$ cat src/rtl/reg_window_spill_fill.sv
// Register-window spill/fill engine: moves the two registers of one window
// to/from a word-wide LIFO stack in data memory.
//
// Ports:
//   clk, rst          clock and synchronous active-high reset
//   spill_req         save window wnd_in to the stack (sampled when idle)
//   fill_req          restore window wnd_in from the stack (sampled when idle)
//   wnd_in            target window
//   busy, done, err   status: not idle / completion pulse / full-empty pulse
//   sp                stack depth in words
//   rf_set_window     register file window select strobe
//   rf_wnd            register file window
//   rf_r_i            register index within the window
//   rf_rdata          register file combinational read data
//   rf_write          register file write strobe
//   rf_wdata          register file write data
//   mem_req, mem_we   memory request (held until mem_ack) and direction
//   mem_addr          BASE_ADDR + word index
//   mem_wdata         memory write data
//   mem_ack           completes the request in the cycle it is high
//   mem_rdata         memory read data, valid with mem_ack
module reg_window_spill_fill #(
   parameter int            DEPTH     = 8,
   parameter int            AW        = 16,
   parameter logic [AW-1:0] BASE_ADDR = '0,
   localparam int           SPW       = $clog2(DEPTH + 1)
) (
   input  logic           clk,
   input  logic           rst,
   input  logic           spill_req,
   input  logic           fill_req,
   input  logic [1:0]     wnd_in,
   output logic           busy,
   output logic           done,
   output logic           err,
   output logic [SPW-1:0] sp,
   output logic           rf_set_window,
   output logic [1:0]     rf_wnd,
   output logic [1:0]     rf_r_i,
   input  logic [15:0]    rf_rdata,
   output logic           rf_write,
   output logic [15:0]    rf_wdata,
   output logic           mem_req,
   output logic           mem_we,
   output logic [AW-1:0]  mem_addr,
   output logic [15:0]    mem_wdata,
   input  logic           mem_ack,
   input  logic [15:0]    mem_rdata
);

   typedef enum logic [2:0] {
      IDLE, SEL, SP_RD, SP_WR, FL_RD, FL_WR, DONE
   } state_t;

   localparam logic [SPW-1:0] FULL_LIM = SPW'(DEPTH - 2);
   localparam logic [SPW-1:0] TWO      = SPW'(2);

   state_t      state;
   logic        k;
   logic [1:0]  w;
   logic [15:0] hold;
   logic        err_q;

   // k doubles as the operation tag in SEL: 0 = spill, 1 = fill.
   always_ff @(posedge clk) begin
      if (rst) begin
         state <= IDLE;
         sp    <= '0;
         k     <= 1'b0;
         w     <= '0;
         hold  <= '0;
         err_q <= 1'b0;
      end else begin
         err_q <= 1'b0;
         unique case (state)
            IDLE: begin
               if (spill_req) begin
                  if (sp > FULL_LIM) begin
                     err_q <= 1'b1;
                  end else begin
                     state <= SEL;
                     w     <= wnd_in;
                     k     <= 1'b0;
                  end
               end else if (fill_req) begin
                  if (sp < TWO) begin
                     err_q <= 1'b1;
                  end else begin
                     state <= SEL;
                     w     <= wnd_in;
                     k     <= 1'b1;
                  end
               end
            end
            SEL: state <= k ? FL_RD : SP_RD;
            SP_RD: begin
               hold  <= rf_rdata;
               state <= SP_WR;
            end
            SP_WR: begin
               if (mem_ack) begin
                  sp <= sp + 1'b1;
                  if (!k) begin
                     k     <= 1'b1;
                     state <= SP_RD;
                  end else begin
                     state <= DONE;
                  end
               end
            end
            FL_RD: begin
               if (mem_ack) begin
                  hold  <= mem_rdata;
                  sp    <= sp - 1'b1;
                  state <= FL_WR;
               end
            end
            FL_WR: begin
               if (k) begin
                  k     <= 1'b0;
                  state <= FL_RD;
               end else begin
                  state <= DONE;
               end
            end
            DONE: state <= IDLE;
            default: state <= IDLE;
         endcase
      end
   end

   logic [AW-1:0] top_addr;
   assign top_addr = BASE_ADDR + AW'(sp);

   assign busy          = (state != IDLE);
   assign done          = (state == DONE);
   assign err           = err_q;
   assign rf_set_window = (state == SEL);
   assign rf_wnd        = busy ? w : 2'b00;
   assign rf_r_i        = (state == SP_RD || state == FL_WR)
                          ? {1'b0, k} : 2'b00;
   assign rf_write      = (state == FL_WR);
   assign rf_wdata      = (state == FL_WR) ? hold : 16'h0000;
   assign mem_req       = (state == SP_WR || state == FL_RD);
   assign mem_we        = (state == SP_WR);
   // Pop reads the topmost word, one below the stack pointer.
   assign mem_addr      = (state == SP_WR) ? top_addr :
                          (state == FL_RD) ? top_addr - 1'b1 : '0;
   assign mem_wdata     = (state == SP_WR) ? hold : 16'h0000;

endmodule

$ cat config.mk
export PLATFORM = asap7
export DESIGN_NAME = reg_window_spill_fill
export DESIGN_NICKNAME = d
export VERILOG_FILES = /design/src/rtl/reg_window_spill_fill.sv
export SDC_FILE = /design/constraint.sdc
export NUM_CORES = 1
export LEC_CHECK = 0
export BUFFER_PORTS_ARGS = -buffer_cell BUFx2_ASAP7_75t_R
export CELL_PAD_IN_SITES_DETAIL_PLACEMENT = 2
export CELL_PAD_IN_SITES_GLOBAL_PLACEMENT = 2
export CORE_ASPECT_RATIO = 0.5
export CORE_MARGIN = 3
export CORE_UTILIZATION = 30
export CORNER = TC
export CTS_CLUSTER_SIZE = 28
export DETAILED_ROUTE_END_ITERATION = 7
export GPL_ROUTABILITY_DRIVEN = 0
export PLACE_DENSITY_LB_ADDON = 0.1
export RECOVER_POWER = 50
export REMOVE_ABC_BUFFERS = 1
export SLEW_MARGIN = 20
export SYNTH_ARGS = -nofsm -noshare
export SYNTH_HDL_FRONTEND = slang
export SYNTH_SLANG_ARGS = --single-unit
$ cat constraint.sdc
# times in ps, capacitances in fF
create_clock -name clk -period 650 [get_ports clk]
set_input_delay 65 -clock clk [delete_from_list [all_inputs] [get_ports clk]]
set_output_delay 65 -clock clk [all_outputs]
set_load 5 [all_outputs]
==> impl_metrics.toml, run 1 <==
[synthesis]
syn_avg_cell_area_um2 = 0.114
syn_inst = 244
synth_flop_cell = "DFFHQNx1"
ys_top_cells_by_count = "NOR2x1 (38), DFFHQNx1 (27), AND3x1 (26)"
yosysWarnings = 1
ys_top_cells_by_area = "DFFHQNx1 (28%), NOR2x1 (12%), AND3x1 (8.2%)"
yosysMostFrequentCell = "NOR2x1"
synth_area_um2 = 27.9
yosysTopAreaCell = "DFFHQNx1"
ys_seq_area_share_pct = 28.2
synth.top_cell.area_share_pct = 28.2
async_reset_ff_share_pct = 0
synth_cell_types = 33
ys_seq_elements = 27

[route]
antenna_left = 0
viasPerCell = 6.57
routed_wirelength_um = 968
route.detailed.drc = 0
wl_per_cell_um = 2.64
drt_pre_antenna_iters = 3
num_vias = 2404
drt_iter0_drc = 67

[worst_setup_path]
crit_arrival_ps = 452
cp_top_family = "simple AND/OR/NAND/NOR gates"
cpPeakStageDelay_ps = 121
crit_path_end_kind = "primary output"
crit_path_cell_trace = "INVx1 -> NAND2x1 -> OA21x2 -> OAI21x1 -> BUFx2"
crit_type = "reg2out"
cpMaxStageDelayCell = "NAND2x1"
crit_buf_inv = 2
crit_required_ps = 585
startpoint_type = "register"
crit_fanout = 25

[final_layout]
drive_gt1_share_pct = 45.0
nNetsFinal = 358
diodes = 0
synthToLayoutAreaGrowth_pct = 24.3
fillers = 593

[floorplanning]
initial_core_util_pct = 31.6
core_um2 = 88.2
dieArea_um2 = 252
die_height_um = 12.8
fp-row-count = 24
die_x_um = 19.6
ios = 102

[sta]
tightestPinTransition_ps = 218
setup_violations = 0
period_share_pct = 79.6
max_freq_mhz = 1930
hold_viol = 0
final_max_slew_viol_count = 0
finalCriticalPeriod_ps = 517
finClkSkew_ps = 3.68
max-slew-margin-rel_pct = 31.8
rsz0062_at_grt = "no"
fin_tns_setup_ps = 0

[power_and_ir_drop]
p_leak_nw = 33.5
pwr-share-seq_pct = 42.7
intPower_w = 0.000104
power_w = 0.000156
pwr_density_cell_mw_per_mm2 = 4500
pwr-share-clk_pct = 26.1
peakVddDrop_v = 0.00109
power_frac_comb_pct = 31.2
net-switching-power_w = 0.0000517
p_sw_share_pct = 33.2

[grt]
grt_pass1_wl_um = 1410
grt_max_degree = 28
grt_overflow = 0
grt_pass1_vias = 2431
track_usage_pct = 4.53

[cts]
htree_levels = 1
cts_buffers = 3
cts.sinks = 27
clk_path_buf_depth = 2
cts_setup_buffers = 0
holdBufCountCts = 0
cts.clk_slew.worst_paths_ps = 30
tritoncts = "built"
cts_resized = 0
root_buffer = "BUFx4"
clk_latency_ps = 57

[job]
max_cap_viol_count = 0

[place]
port_buffers = 100
hpwl_um = 805

[status]
status = "finished, final reports clean"

[min_path]
min_path_type = "in2reg"
## worst paths after layout
path / from / endpoint / slack, ps / cells after the start
min: wnd_in[1] / w[1] / 36 / 2
min reg2reg: k / state[2] / 77 / 2
max reg2reg: state[2] / sp[0] / 226 / 5
max: state[2] / mem_addr[1] / 133 / 5
## worst register-to-register path, stage by stage (launching register included)
cell      delay, ps
DFFHQNx1         89
INVx1            86
NAND2x1         127
AO21x1           64
XNOR2x1          30
AND2x2           23
## power by group through the flow
stage	clock (W)	sequential [W]	combinational (W)
6_report	0.0000407	0.0000666	0.0000487
5_1_grt	0.0000428	0.0000672	0.0000514
4_1_cts	0.0000414	0.0000668	0.0000501
3_5_place_dp	0	0.0000690	0.0000499
3_3_place_gp	0	0.0000688	0.0000486
2_1_floorplan	0	0.0000681	0.0000372
## layer usage
| layer | wire [um] | GRT usage [%] | vias up |
|---|---|---|---|
| M4 | 159 | 4.43 | 68 |
| M6 | 0 | 0 | 0 |
| M1 | - | - | 952 |
| M2 | 332 | 7.66 | 1231 |
| M7 | 0 | 0 | - |
| M5 | 119 | 3.10 | 2 |
| M3 | 357 | 7.48 | 151 |
## per-stage QoR
step / instances / util, % / hold slack (ps) / cell area, um^2 / setup WS (ps)
2_1_floorplan: 211 / - / 72.5 / 25.0 / 113
3_3_place_gp: 360 / 38.4 / 76.7 / 33.8 / 264
3_5_place_dp: 362 / 38.7 / 77.8 / 34.1 / 256
4_1_cts: 366 / 39.5 / 35.0 / 34.9 / 186
5_1_grt: 366 / 39.3 / 33.1 / 34.7 / 107
6_report: 366 / 39.3 / 36.1 / 34.7 / 133
## flip-flops by register name, indices dropped and copies added, names as in the netlist
| name | flops |
|---|---|
| k | 1 |
| err | 1 |
| sp | 4 |
| w | 2 |
| hold | 16 |
| state | 3 |
## kinds of logic after synthesis
logic type      share of synthesized area, %
compound gates                          22.2
flops                                   28.2
xor+xnor                                1.83
buf+inv                                 12.7
other cells                            0.157
simple gates                            34.9
## placed cells by master (no fill, tap or decap)
master / n
BUFx2: 101
AOI211x1: 1
AND3x1: 27
XNOR2x1: 2
OR2x2: 1
BUFx24: 1
AO32x1: 1
TIELOx1: 1
OAI21x1: 6
INVx5: 1
AOI22x1: 1
OR3x1: 9
AND2x2: 6
OA21x2: 7
NOR2x1: 38
AND4x2: 2
XNOR2x2: 1
AO21x1: 21
NAND2x1: 23
OA211x2: 18
DFFHQNx1: 27
BUFx4: 3
AO221x1: 1
AOI21x1: 2
BUFx6f: 2
NAND3x1: 1
INVx1: 13
OR4x1: 1
## final cells by class
cell class	instances	area [um^2]	share of cell area, %
well taps	48	1.40	4.04
tie cells	1	0.0437	0.126
inverters	14	0.671	1.94
flip-flops and latches	27	7.87	22.7
repair buffers	103	7.65	22.1
multi-input cells	169	16.3	46.9
clock buffers	4	0.744	2.15
(Power assumes the default switching activity.)
==> run 2, diff against run 1 <==
--- a/config.mk
+++ b/config.mk
@@ -5,12 +5,13 @@
 export SDC_FILE = /design/constraint.sdc
 export NUM_CORES = 1
 export LEC_CHECK = 0
+export ABC_AREA = 1
 export BUFFER_PORTS_ARGS = -buffer_cell BUFx2_ASAP7_75t_R
 export CELL_PAD_IN_SITES_DETAIL_PLACEMENT = 2
 export CELL_PAD_IN_SITES_GLOBAL_PLACEMENT = 2
 export CORE_ASPECT_RATIO = 0.5
 export CORE_MARGIN = 3
-export CORE_UTILIZATION = 30
+export CORE_UTILIZATION = 26
 export CORNER = TC
 export CTS_CLUSTER_SIZE = 28
 export DETAILED_ROUTE_END_ITERATION = 7
==> constraint.sdc (replaced) <==
# times in ps, capacitances in fF
create_clock -name clk -period 460 [get_ports clk]
set_input_delay 46 -clock clk [delete_from_list [all_inputs] [get_ports clk]]
set_output_delay 46 -clock clk [all_outputs]
set_load 5 [all_outputs]
==> impl_metrics.toml, run 2 <==
[power_and_ir_drop]
pwr_density_cell_mw_per_mm2 = 6260
p_leak_nw = 34.8
peakVddDrop_v = 0.00146

[final_layout]
nNetsFinal = 383
synthToLayoutAreaGrowth_pct = 21.8
finalInstanceArea_um2 = 36.9
largest-register = "hold"
diodes = 0
top_regs = "hold (16), sp (4), state (3)"
layout_commonest_cell = "BUFx2"
fillers = 700
largest_reg_flops = 16
final_cell_mix = "BUFx2 (101), NOR2x1 (78), AO21x1 (38)"
drive_gt1_share_pct = 43.1

[synthesis]
syn_avg_cell_area_um2 = 0.114
async_reset_ff_share_pct = 0
synth_flop_cell = "DFFHQNx1"
synth_cell_types = 28
synth_area_um2 = 30.3
syn_inst = 265
ys_top_cells_by_area = "DFFHQNx1 (26%), NOR2x1 (23%), AO21x1 (11%)"
ys_seq_area_share_pct = 26.0
synth.top_cell.area_share_pct = 26.0
ys_top_cells_by_count = "NOR2x1 (78), AO21x1 (38), DFFHQNx1 (27)"
yosysWarnings = 1
yosysTopAreaCell = "DFFHQNx1"
ys_seq_elements = 27
yosysMostFrequentCell = "NOR2x1"

[sta]
tightestPinTransition_ps = 142
max-slew-margin-rel_pct = 55.7
rsz0062_at_grt = "no"
setup_violations = 0
max_freq_mhz = 2390
finClkSkew_ps = 1.85
final.setup.worst_slack_ps = 41.9
final_max_slew_viol_count = 0
period_share_pct = 90.9
hold_viol = 0
finalCriticalPeriod_ps = 418

[floorplanning]
die_x_um = 21.3
fp-row-count = 27
core_um2 = 111
ios = 102
dieArea_um2 = 290
initial_core_util_pct = 27.3
die_height_um = 13.6

[cts]
cts.clk_slew.worst_paths_ps = 29
tritoncts = "built"
clk_path_buf_depth = 2
cts_buffers = 3
root_buffer = "BUFx4"
cts_setup_buffers = 0
cts.sinks = 27
htree_levels = 1
holdBufCountCts = 0
cts_resized = 0
clk_latency_ps = 56

[place]
port_buffers = 100
hpwl_um = 832
placed_area_um2 = 36.6
post-place-ws_ps = 106

[status]
status = "finished, final reports clean"

[worst_setup_path]
crit_fanout = 19
crit_arrival_ps = 372
crit_path_end_kind = "primary output"
crit_required_ps = 414
crit_type = "reg2out"
startpoint_type = "register"

[route]
routed_wirelength_um = 977
antenna_left = 0
wl_per_cell_um = 2.46
drt_pre_antenna_iters = 4
viasPerCell = 5.91
num_vias = 2348
drt_iter0_drc = 49
route.detailed.drc = 0

[grt]
track_usage_pct = 4.07
grt_overflow = 0
grt_pass1_wl_um = 1450
grt_max_degree = 33
grt_pass1_vias = 2511

[min_path]
min_path_type = "in2reg"

[job]
max_cap_viol_count = 0
run 2: changes by cell type in the layout (fill, tap and decap cells not counted), moves of 14 or more:
cell | previous run | this run
AND2x2 | 6 | 23
AND3x1 | 27 | 1
AO21x1 | 21 | 38
NAND2x1 | 23 | 9
NOR2x1 | 38 | 78
OA211x2 | 18 | 0
run 2: final cells by class:
| cell class | count | area [um^2] | area share [%] |
|---|---|---|---|
| Clock buffer | 4 | 0.510 | 1.38 |
| Inverter | 18 | 0.904 | 2.45 |
| Multi-Input combinational cell | 192 | 18.6 | 50.5 |
| Sequential cell | 27 | 7.87 | 21.3 |
| Tap cell | 54 | 1.57 | 4.27 |
| Tie cell | 1 | 0.0437 | 0.119 |
| Timing Repair Buffer | 101 | 7.36 | 20.0 |
run 2: cell families after synthesis:
| family | Yosys count | synth area share [%] |
|---|---|---|
| buffers and inverters | 45 | 11.8 |
| AOI/OAI and AO/OA | 60 | 19.5 |
| other | 1 | 0.144 |
| DFF | 27 | 26.0 |
| xor gates and xnor gates | 1 | 0.529 |
| and+or+nand+nor | 131 | 42.1 |
run 2: per-layer routing:
metal,global-route usage [%],routed length (um)
M7,0,0
M3,6.93,364
M5,2.53,116
M4,3.99,151
M2,6.85,344
M6,0,0
run 2: stage by stage:
stage | utilization [%] | power (W) | setup TNS, ps | cells | hold WS [ps]
5_1_grt | 33.2 | 0.000241 | 0 | 397 | 9.57
2_1_floorplan | - | 0.000171 | -93.6 | 238 | 55.2
3_5_place_dp | 33.0 | 0.000193 | 0 | 393 | 73.1
6_report | 33.2 | 0.000231 | 0 | 397 | 10.4
3_3_place_gp | 33.0 | 0.000192 | 0 | 393 | 72.0
4_1_cts | 33.5 | 0.000235 | 0 | 397 | 9.44
run 2: power by group:
| group | switching (W) | internal (W) | leakage (nW) |
|---|---|---|---|
| sequential | 0.0000141 | 0.0000876 | 6.01 |
| combinational | 0.0000521 | 0.0000328 | 28.1 |
| clock | 0.0000230 | 0.0000210 | 0.665 |
| total | 0.0000892 | 0.000141 | 34.8 |
run 2: worst paths after layout:
kind,from,end,slack (ps),depth (start not counted)
setup / recovery,state[2],mem_addr[2],42,6
hold / removal,wnd_in[1],w[1],10,3
setup reg to reg,state[2],hold[15],132,5
hold reg to reg,w[1],w[1],73,2
run 2: worst max-delay path, cell delays in order, from the launching register on:
cell      delay [ps]
DFFHQNx1          91
INVx5             25
NOR3x1            47
INVx2             63
AO21x1            42
OAI21x1           12
BUFx2             30
==> run 3, diff against run 2 <==
--- a/config.mk
+++ b/config.mk
@@ -10,7 +10,6 @@
 export CELL_PAD_IN_SITES_DETAIL_PLACEMENT = 2
 export CELL_PAD_IN_SITES_GLOBAL_PLACEMENT = 2
 export CORE_ASPECT_RATIO = 0.5
-export CORE_MARGIN = 3
 export CORE_UTILIZATION = 26
 export CORNER = TC
 export CTS_CLUSTER_SIZE = 28
==> impl_metrics.toml, run 3 (synthesis gave the netlist of run 2 again) <==
[final_layout]
top_regs = "hold (16), sp (4), state (3)"
largest-register = "hold"
drive_gt1_share_pct = 43.1
final_cell_mix = "BUFx2 (100), NOR2x1 (78), AO21x1 (38)"
layout_commonest_cell = "BUFx2"
diodes = 0
synthToLayoutAreaGrowth_pct = 21.8
multi_input_area_um2 = 18.6
largest_reg_flops = 16
nNetsFinal = 383
fillers = 712
seqCellArea_um2 = 7.87

[cts]
root_buffer = "BUFx4"
cts_setup_buffers = 0
cts_resized = 0
htree_levels = 1
cts.clk_slew.worst_paths_ps = 30
clk_path_buf_depth = 2
clk_latency_ps = 56
holdBufCountCts = 0
cts_buffers = 3
cts.sinks = 27
tritoncts = "built"

[route]
route.detailed.drc = 0
num_vias = 2377
drt_iter0_drc = 16
routed_wirelength_um = 782
wl_per_cell_um = 1.97
drt_pre_antenna_iters = 2
viasPerCell = 5.99
antenna_left = 0

[power_and_ir_drop]
peakVddDrop_v = 0.00145
power_w = 0.000230
pwr_density_cell_mw_per_mm2 = 6230
p_leak_nw = 34.9

[worst_setup_path]
crit_type = "reg2out"
crit_fanout = 21
critPathCapture = "mem_addr[3]"
r2r_start = "state[2]"
crit_arrival_ps = 361
crit_required_ps = 414
reg2reg_slack_ps = 114
crit_path_end_kind = "primary output"
crit_path_start = "state[0]"
reg2reg_depth = 5
startpoint_type = "register"
rr_endpoint = "hold[13]"

[grt]
grt_max_degree = 33
grt_pass1_wl_um = 1200
grt_overflow = 0
grt_pass1_vias = 2536
track_usage_pct = 5.78

[sta]
tightestPinTransition_ps = 146
period_share_pct = 88.6
setup_violations = 0
hold_viol = 0
finClkSkew_ps = 3.17
finalCriticalPeriod_ps = 407
fin_tns_setup_ps = 0
max-slew-margin-rel_pct = 54.3
max_freq_mhz = 2450
rsz0062_at_grt = "no"
final_max_slew_viol_count = 0

[floorplanning]
ios = 102
fp-row-count = 27
core_um2 = 111
dieArea_um2 = 166
initial_core_util_pct = 27.3
die_height_um = 9.63
die_x_um = 17.3

[min_path]
min_path_type = "in2reg"

[job]
max_cap_viol_count = 0

[place]
hpwl_um = 630
port_buffers = 100

[status]
status = "finished, final reports clean"
[run 3: cell types whose count changed in the layout (fill, tap and decap cells not counted)]
cell	before	now
INVx2	2	1
INVx3	1	2
BUFx2	101	100
BUFx3	0	1
[run 3: layer usage]
layer  share of wire (%)  wire length [um]  vias to the layer above  GRT usage (%)
M7                     0                 0                        -              0
M3                    44               344                      128           11.0
M5                   6.3                49                        2           2.03
M4                   7.5                59                       56           2.61
M1                     -                 -                      975              -
M2                    42               328                     1216           12.5
M6                     0                 0                        0              0
[run 3: worst max-delay path: stages (launching register included)]
cell and delay (ps):
DFFHQNx1 90, NAND2x2 35, NOR2x2 46, NAND2x2 29, NOR2x1 40, AO21x1 33, BUFx2 28
[run 3: how the worst min path moves through the flow]
stage | from | end | slack, ps | cells after the start
finish | wnd_in[1] | w[1] | 10 | 3
global route | wnd_in[1] | w[1] | 9 | 3
detailed placement | w[0] | w[0] | 73 | 2
CTS | wnd_in[1] | w[1] | 9 | 3
global placement | w[0] | w[0] | 72 | 2
floorplan | rst | hold[0] | 55 | 2
[run 3: layout make-up]
cell class / count / share of cell area (%)
inverter: 18 / 2.49
clock buffer: 4 / 1.38
sequential: 27 / 21.3
tie: 1 / 0.118
multi-input combinational: 192 / 50.4
tap: 54 / 4.27
timing repair buffer: 101 / 20.0
[run 3: power breakdown]
part | switching (W) | internal (W)
Clock | 0.0000226 | 0.0000210
Combinational | 0.0000518 | 0.0000329
Sequential | 0.0000140 | 0.0000876
[run 3: metrics by stage]
step	std cells	hold slack [ps]	setup slack, ps	area, um^2	util [%]
finish	397	10.0	52.6	36.9	33.3
global route	397	8.97	36.3	36.9	33.3
floorplan	238	55.2	-76.4	27.7	-
CTS	397	8.74	41.0	37.1	33.5
detailed placement	393	73.0	107	36.6	33.0
global placement	393	72.4	115	36.6	33.0
